--- config.mk ---
export PLATFORM = ihp-sg13g2
export DESIGN_NAME = ifetch_req_flat
export DESIGN_NICKNAME = d
export VERILOG_FILES = /design/src/rtl/ifetch_req_if.sv /design/src/rtl/ifetch_req.sv /design/src/flat_wrapper.sv
export SDC_FILE = /design/constraint.sdc
export NUM_CORES = 1
export LEC_CHECK = 0
export ABC_AREA = 1
export BUFFER_PORTS_ARGS = -buffer_cell sg13g2_buf_2
export CAP_MARGIN = 20
export CORE_MARGIN = 20
export CORE_UTILIZATION = 51
export DETAILED_ROUTE_END_ITERATION = 7
export MAX_ROUTING_LAYER = Metal4
export PLACE_DENSITY = 0.79
export SYNTH_ARGS = -nofsm -noshare
export SYNTH_HDL_FRONTEND = slang
export SYNTH_SLANG_ARGS = --single-unit
--- constraint.sdc ---
create_clock -name clk -period 3.9 [get_ports clk]
set_input_delay 0.39 -clock clk [delete_from_list [all_inputs] [get_ports clk]]
set_output_delay 0.39 -clock clk [all_outputs]
set_load 0.005 [all_outputs]
--- src/rtl/ifetch_req_if.sv ---
// Instruction-fetch request interface: memory bus, redirect/stall controls and
// the presented instruction toward the fetch stage, grouped as one bundle.
interface ifetch_req_if;
   logic        ireq_valid;
   logic [63:0] ireq_addr;
   logic        iresp_data_ok;
   logic [63:0] iresp_data;
   logic        stall;
   logic        redirect;
   logic [63:0] redirect_pc;
   logic [31:0] raw_instr;
   logic [63:0] pc;
   logic        instr_valid;
   logic        misalign;

   modport master (
      output ireq_valid, ireq_addr, raw_instr, pc, instr_valid, misalign,
      input  iresp_data_ok, iresp_data, stall, redirect, redirect_pc
   );

   modport slave (
      input  ireq_valid, ireq_addr, raw_instr, pc, instr_valid, misalign,
      output iresp_data_ok, iresp_data, stall, redirect, redirect_pc
   );
endinterface

--- src/rtl/ifetch_req.sv ---
// Instruction fetch requester: issues one doubleword read per instruction, picks
// the 32-bit half selected by pc[2] and presents it with registered outputs.
module ifetch_req #(
   parameter logic [63:0] RESET_PC = 64'h8000_0000
) (
   input  logic         clk,
   input  logic         reset,
   ifetch_req_if.master bus
);

   typedef enum logic [2:0] {IDLE, REQ, VALID, DISCARD, EXC} state_t;

   state_t      state_q, state_d;
   logic [63:0] pc_q, pc_d;
   logic [63:0] req_addr_q, req_addr_d;
   logic [31:0] word_q, word_d;
   logic [31:0] raw_instr_q, raw_instr_d;
   logic        ireq_valid_q, ireq_valid_d;
   logic        instr_valid_q, instr_valid_d;
   logic        misalign_q, misalign_d;
   logic        go_tgt;
   logic [63:0] tgt;

   always_comb begin
      state_d    = state_q;
      pc_d       = pc_q;
      req_addr_d = req_addr_q;
      word_d     = word_q;
      go_tgt     = 1'b0;
      tgt        = bus.redirect_pc;

      unique case (state_q)
         IDLE: begin
            state_d    = REQ;
            req_addr_d = pc_q;
         end
         REQ: begin
            if (bus.redirect) begin
               pc_d = bus.redirect_pc;
               if (bus.iresp_data_ok) go_tgt  = 1'b1;
               else                   state_d = DISCARD;
            end else if (bus.iresp_data_ok) begin
               word_d  = pc_q[2] ? bus.iresp_data[63:32] : bus.iresp_data[31:0];
               state_d = VALID;
            end
         end
         VALID: begin
            if (bus.redirect) begin
               go_tgt = 1'b1;
            end else if (!bus.stall) begin
               pc_d       = pc_q + 64'd4;
               req_addr_d = pc_q + 64'd4;
               state_d    = REQ;
            end
         end
         DISCARD: begin
            // The old response is still owed on the bus; only pc tracks redirects
            if (bus.redirect) pc_d = bus.redirect_pc;
            if (bus.iresp_data_ok) begin
               go_tgt = 1'b1;
               tgt    = bus.redirect ? bus.redirect_pc : pc_q;
            end
         end
         EXC: begin
            if (bus.redirect) go_tgt = 1'b1;
         end
         default: state_d = IDLE;
      endcase

      if (go_tgt) begin
         pc_d = tgt;
         if (tgt[1:0] != 2'b00) begin
            state_d = EXC;
         end else begin
            state_d    = REQ;
            req_addr_d = tgt;
         end
      end
   end

   // Outputs are decoded from the next state so they come straight from flops
   always_comb begin
      ireq_valid_d  = (state_d == REQ) || (state_d == DISCARD);
      instr_valid_d = (state_d == VALID) || (state_d == EXC);
      misalign_d    = (state_d == EXC);
      raw_instr_d   = (state_d == VALID) ? word_d : 32'h0;
   end

   always_ff @(posedge clk or posedge reset) begin
      if (reset) begin
         state_q       <= IDLE;
         pc_q          <= RESET_PC;
         req_addr_q    <= RESET_PC;
         word_q        <= 32'h0;
         raw_instr_q   <= 32'h0;
         ireq_valid_q  <= 1'b0;
         instr_valid_q <= 1'b0;
         misalign_q    <= 1'b0;
      end else begin
         state_q       <= state_d;
         pc_q          <= pc_d;
         req_addr_q    <= req_addr_d;
         word_q        <= word_d;
         raw_instr_q   <= raw_instr_d;
         ireq_valid_q  <= ireq_valid_d;
         instr_valid_q <= instr_valid_d;
         misalign_q    <= misalign_d;
      end
   end

   assign bus.ireq_valid  = ireq_valid_q;
   assign bus.ireq_addr   = req_addr_q;
   assign bus.raw_instr   = raw_instr_q;
   assign bus.pc          = pc_q;
   assign bus.instr_valid = instr_valid_q;
   assign bus.misalign    = misalign_q;

endmodule

--- src/flat_wrapper.sv ---
// flat-port wrapper written by rule: the top's interface ports become plain ports
module ifetch_req_flat 
#(
   parameter logic [63:0] RESET_PC = 64'h8000_0000
)
  (clk, reset, bus_ireq_valid, bus_ireq_addr, bus_raw_instr, bus_pc, bus_instr_valid, bus_misalign, bus_iresp_data_ok, bus_iresp_data, bus_stall, bus_redirect, bus_redirect_pc);
  ifetch_req_if bus_i ();
  input  logic clk;
  input  logic reset;
  output wire logic [$bits(bus_i.ireq_valid)-1:0] bus_ireq_valid;
  output wire logic [$bits(bus_i.ireq_addr)-1:0] bus_ireq_addr;
  output wire logic [$bits(bus_i.raw_instr)-1:0] bus_raw_instr;
  output wire logic [$bits(bus_i.pc)-1:0] bus_pc;
  output wire logic [$bits(bus_i.instr_valid)-1:0] bus_instr_valid;
  output wire logic [$bits(bus_i.misalign)-1:0] bus_misalign;
  input wire logic [$bits(bus_i.iresp_data_ok)-1:0] bus_iresp_data_ok;
  input wire logic [$bits(bus_i.iresp_data)-1:0] bus_iresp_data;
  input wire logic [$bits(bus_i.stall)-1:0] bus_stall;
  input wire logic [$bits(bus_i.redirect)-1:0] bus_redirect;
  input wire logic [$bits(bus_i.redirect_pc)-1:0] bus_redirect_pc;
  assign bus_ireq_valid = bus_i.ireq_valid;
  assign bus_ireq_addr = bus_i.ireq_addr;
  assign bus_raw_instr = bus_i.raw_instr;
  assign bus_pc = bus_i.pc;
  assign bus_instr_valid = bus_i.instr_valid;
  assign bus_misalign = bus_i.misalign;
  assign bus_i.iresp_data_ok = bus_iresp_data_ok;
  assign bus_i.iresp_data = bus_iresp_data;
  assign bus_i.stall = bus_stall;
  assign bus_i.redirect = bus_redirect;
  assign bus_i.redirect_pc = bus_redirect_pc;
  ifetch_req #(.RESET_PC(RESET_PC)) u_core (.clk(clk), .reset(reset), .bus(bus_i));
endmodule
# After elaboration in Yosys (flattened, before gate mapping)
# Cells that the tools add are included.
[totals]
regBits = 198
latchBits = 0
romBits = 0
n_memories = 0
output_inout_bits = 163
ram_bits = 0
[classes]
eq_ne = 10
add_sub_neg = 1
n_div = 0
mul = 0
shift = 0
n_lt_le_gt_ge = 0
muxes = 29
reduce_logical = 9
bitwise = 0
[ops]
columns = ["operator", "count"]
rows = [
  ["$mux 64", 10],
  ["$pmux 64 s2", 2],
  ["$mux 32", 5],
  ["$add 64x3->64 const B", 1],
  ["$mux 3", 7],
  ["$eq 3x2->1 const B", 4],
  ["$pmux 3 s4", 1],
  ["$eq 3x1->1 const B", 2],
  ["$eq 3x3->1 const B", 2],
  ["$ne 3x2->1 const B", 2],
  ["$reduce_or 2->1", 3],
  ["$logic_not 3->1", 1],
  ["$mux 1", 3],
  ["$pmux 1 s3", 1],
  ["$reduce_and 3->1", 1],
  ["$reduce_bool 3->1", 1],
  ["$logic_or 1x1->1", 2],
  ["$reduce_bool 2->1", 1],
]

# Depth between registers and ports, before layout
[depth]
word_depth = 8
depth_mapped = 21
mapped_depth_nobuf = 19

# Worst setup path before layout
# Ideal clock, no wire load.
[synth_path]
path_type = "reg-to-reg"
startpoint = "register u_core.pc_q[2] (netlist: u_core.bus.pc[2])"
endpoint = "register u_core.req_addr_q[62] (netlist: u_core.bus.ireq_addr[62])"
setup_slack_ns = 1.285
path_stages_with_launch = 21
t_required_ns = 3.778
setup_ns = 0.122
arrival_ns = 2.493
cell_sequence = "dfrbpq_1 buf_16 nand2_2 nor3_2 nand4_1 nor3_2 nand4_1 buf_4 nor3_2 nand4_1 nor3_2 nand4_1 nor2_2 nand3_1 nor2_2 nand2_2 nor2_2 nand2_2 xor2_1 nand2b_1 a21oi_2"
[synth_between]
elab_chain_len = 6
[synth_rtl]
columns = ["item", "line_no", "source"]
rows = [
  ["start: declaration", "ifetch_req.sv:14", "logic [63:0] pc_q, pc_d;"],
  ["start signal: assignment", "ifetch_req.sv:101", "pc_q <= pc_d;"],
  ["$add 64x3->64 *", "ifetch_req.sv:52", "req_addr_d = pc_q + 64'd4;"],
  ["$mux 64 *", "ifetch_req.sv:50", "end else if (!bus.stall) begin"],
  ["$mux 64 *", "ifetch_req.sv:48", "if (bus.redirect) begin"],
  ["$pmux 64 s2 *", "ifetch_req.sv:32", "unique case (state_q)"],
  ["$mux 64", "ifetch_req.sv:72", "if (tgt[1:0] != 2'b00) begin"],
  ["$mux 64 *", "ifetch_req.sv:70", "if (go_tgt) begin"],
  ["via u_core.req_addr_d[62]", "ifetch_req.sv:15", "logic [63:0] req_addr_q, req_addr_d;"],
  ["end signal: assignment", "ifetch_req.sv:102", "req_addr_q <= req_addr_d;"],
  ["end: declaration", "ifetch_req.sv:15", ""],
]
# The timed path passes the listed nets; every way through them passes the cells marked *.
# A chain may end at the register's enable or synchronous reset.

# Worst setup path after layout
[layout_path]
startpoint = "register u_core.pc_q[4] (netlist: u_core.bus.pc[4])"
endpoint = "register u_core.pc_q[62] (netlist: u_core.bus.pc[62])"
[layout_between]
elab_chain_len = 5
[layout_rtl]
columns = ["item", "line_no", "source"]
rows = [
  ["$add 64x3->64", "ifetch_req.sv:51", "pc_d = pc_q + 64'd4;"],
  ["$mux 64", "ifetch_req.sv:50", ""],
  ["$mux 64", "ifetch_req.sv:48", ""],
  ["$pmux 64 s2", "ifetch_req.sv:32", ""],
  ["$mux 64", "ifetch_req.sv:70", ""],
]
# Every way passes these cells. The select of a mux whose other input is x is not followed.

==> results.py <==
metrics = {
    "status": {
        "status": "finished with violations",
        "violations": "max-fanout violations",
    },
    "timing": {
        "max_clock_freq_mhz": 284.8,
        "drv_slew": 0,
        "finalSetupViolCount": 0,
        "tightest_slew_ps": 383.0,
        "min_period_over_period_pct": 90.04,
        "setup_tns_ps": 0,
        "finalClockSkew_ps": 9.413,
        "hold_viol": 0,
        "drv_fanout": 1,
        "max_slew_margin_pct": 84.72,
        "period_minus_slack_ps": 3512,
        "rsz0062_at_grt": "no",
    },
    "yosys": {
        "ys_top_cells_by_area": "dfrbpq_1, nor2_1, o21ai_1",
        "yosysSeqAreaShare_pct": 43.88,
        "synth_most_common_cell": "nor2_1",
        "ys.flop_type": "dfrbpq_1",
        "synth_common_cells": "nor2_1, dfrbpq_1, o21ai_1",
        "synth_top_area_cell": "dfrbpq_1",
        "syn_area_um2": 21890,
        "synth_nets": 1719,
        "synthCells": 1586,
        "synth.avg_cell_area_um2": 13.80,
        "ys_ff_latch": 196,
        "ys_types": 31,
        "synth_top_area_share_pct": 43.88,
        "synth_warnings": 1,
    },
    "min_path": {
        "hold_class": "primary input to flop",
    },
    "setup_path": {
        "timing.rr.start": "u_core.bus.pc[4]",
        "critPathArrivalTime_ps": 3760,
        "endpoint": "u_core.bus.pc[62]",
        "end_kind": "flop",
        "r2r_slack_ps": 390,
        "startpoint": "u_core.bus.pc[4]",
        "worstSetupPathType": "flop to flop",
        "rr_worst_depth": 19,
        "worstPathRequired_ps": 4150,
        "cp_max_fo": 5,
        "cp-start-kind": "flop",
        "r2r-end": "u_core.bus.pc[62]",
    },
    "place": {
        "post-dp-hpwl_mm": 46.82,
        "routabilityCongestion": 0.7455,
        "port_buffers": 295,
    },
    "power": {
        "seqPwrFrac_pct": 43.4,
        "p_leak_uw": 1.144,
        "p_clk_share_pct": 17.8,
        "ir_worst_vdd_mv": 12.64,
        "powerDensity_nw_per_um2": 397.6,
        "comb_power_share_pct": 38.9,
        "total_power_uw": 10560,
        "p_sw_uw": 3582,
        "switching_share_pct": 33.90,
        "internal_power_uw": 6982,
    },
    "drt": {
        "route.detailed.drc": 0,
        "drtIter0Drc": 942,
        "avgRoutedWirePerCell_um": 29.24,
        "dr_total_vias": 13060,
        "wirelength_mm": 58.69,
        "ant_nets": 0,
        "vias_per_cell": 6.505,
        "first_pass_iters": 7,
    },
    "global_route": {
        "overflow": 0,
        "grt_pass1_vias": 12720,
        "grt_use_total_pct": 17.07,
        "grt_pass1_wl_mm": 89.09,
        "grt_max_degree": 17,
        "antenna_found_initial": 0,
    },
    "clocking": {
        "htree_levels": 5,
        "cts_root_buf": "buf_8",
        "cts_tree": "built",
        "postCtsSetupBuffers": 0,
        "cts.sinks": 196,
        "clk_latency_ps": 380,
        "post_cts_resized": 0,
        "cts.reportedPaths.clkPinSlew_ps": 30,
        "cts_made_buffers": 49,
        "cts_buffer_depth": 3,
        "hold_buffers": 0,
    },
    "finish": {
        "drive_gt1_share_pct": 18.34,
        "area_growth_pct": 21.41,
        "nets": 2138,
        "final.fill_count": 2216,
        "regArea_um2": 9602,
        "diodes": 0,
        "multi_input_area_um2": 10620,
    },
    "floorplanning": {
        "ios": 296,
        "tap_cells": 0,
        "die_w_um": 247.2,
        "die-height_um": 247.2,
        "rows": 54,
        "dieArea_um2": 61080,
        "coreArea_um2": 42230,
        "start_util_pct": 51.83,
    },
    "job": {
        "cap_violations": 0,
    },
}
==> flip-flops by register name, indices dropped and copies added, names as in the netlist <==
name	flops
u_core.bus.misalign	1
u_core.bus.pc	64
u_core.bus.instr_valid	1
u_core.bus.ireq_addr	64
u_core.state_q	2
u_core.word_q	32
u_core.bus.raw_instr	32
==> placed cells by master (no fill, tap or decap), drive strengths merged <==
master	Yosys	layout
buf	123	540
nor2	241	241
dfrbpq	196	196
o21ai	190	190
nand2	181	181
a21oi	170	170
inv	132	136
a22oi	99	99
nand2b	54	54
a221oi	50	50
mux2	33	33
xnor2	30	30
nand3	28	28
nor3	23	23
nor2b	12	12
nand4	8	8
and2	4	4
nor4	4	4
xor2	2	2
a21o	2	2
nand3b	2	2
and3	2	2
==> worst max-delay path: stages, from the launching register on <==
cell and delay, ps:
dfrbpq_1 200, inv_1 110, nor3_2 140, nand4_1 250
nor3_2 190, nand4_1 320, nor3_2 190, nand4_1 300
nor3_2 250, nand4_1 320, nor2_2 190, nand3_1 180
nor2_2 140, nand2_2 120, nor2_2 120, nand2_2 60
xor2_1 110, nand2_1 60, nand2_2 60, a21oi_2 60
==> kinds of logic after synthesis <==
| family | after synthesis | synth area share, % |
|---|---|---|
| compound gates | 511 | 23.37 |
| flops | 196 | 43.88 |
| xor+xnor | 32 | 2.123 |
| buf+inv | 255 | 7.587 |
| simple gates | 559 | 20.31 |
| mux | 33 | 2.736 |
==> final cells by class <==
type,instances,share of cell area [%]
clock buffer,49,5.661
sequential,196,36.14
timing repair buffer,491,15.43
clock inverter,4,0.08194
inverter,132,2.711
multi-input combinational,1135,39.98
==> per-layer routing <==
layer	global-route usage, %	wire, um
Metal2	30.15	28240
Metal3	19.87	26860
Metal4	0.3922	3593
Metal5	-	0
==> per-stage QoR <==
stage                     util (%)  setup WS [ps]  cell area [um2]  cells  hold slack (ps)
after floorplan                  -           1285            21890   1586            296.5
after global placement       59.31          756.2            25040   1954            306.7
after detailed placement     59.31          511.2            25040   1954            310.3
after CTS                    62.92          482.6            26570   2007            235.1
after global routing         62.92          89.56            26570   2007            238.3
final                        62.92          388.3            26570   2007            273.2
==> power by group through the flow <==
stage / Clock, uW / Sequential, uW / Combinational [uW]
5_1_grt: 1950 / 4650 / 4550
2_1_floorplan: 0 / 4460 / 2540
3_5_place_dp: 0 / 4590 / 4040
4_1_cts: 1880 / 4570 / 4080
6_report: 1880 / 4580 / 4110
3_3_place_gp: 0 / 4570 / 3930
==> worst min-delay path by stage <==
stage | startpoint | endpoint | depth (start not counted) | slack (ps)
global placement | u_core.bus.ireq_addr[0] | u_core.bus.ireq_addr[0] | 2 | 310
floorplan | u_core.bus.ireq_addr[0] | u_core.bus.ireq_addr[0] | 2 | 300
CTS | bus_redirect_pc[9] | u_core.bus.ireq_addr[9] | 3 | 240
finish | bus_redirect_pc[9] | u_core.bus.ireq_addr[9] | 3 | 270
global route | bus_redirect_pc[9] | u_core.bus.ireq_addr[9] | 3 | 240
detailed placement | u_core.bus.ireq_addr[0] | u_core.bus.ireq_addr[0] | 2 | 310
No activity file was read; power rests on OpenSTA's default activity.
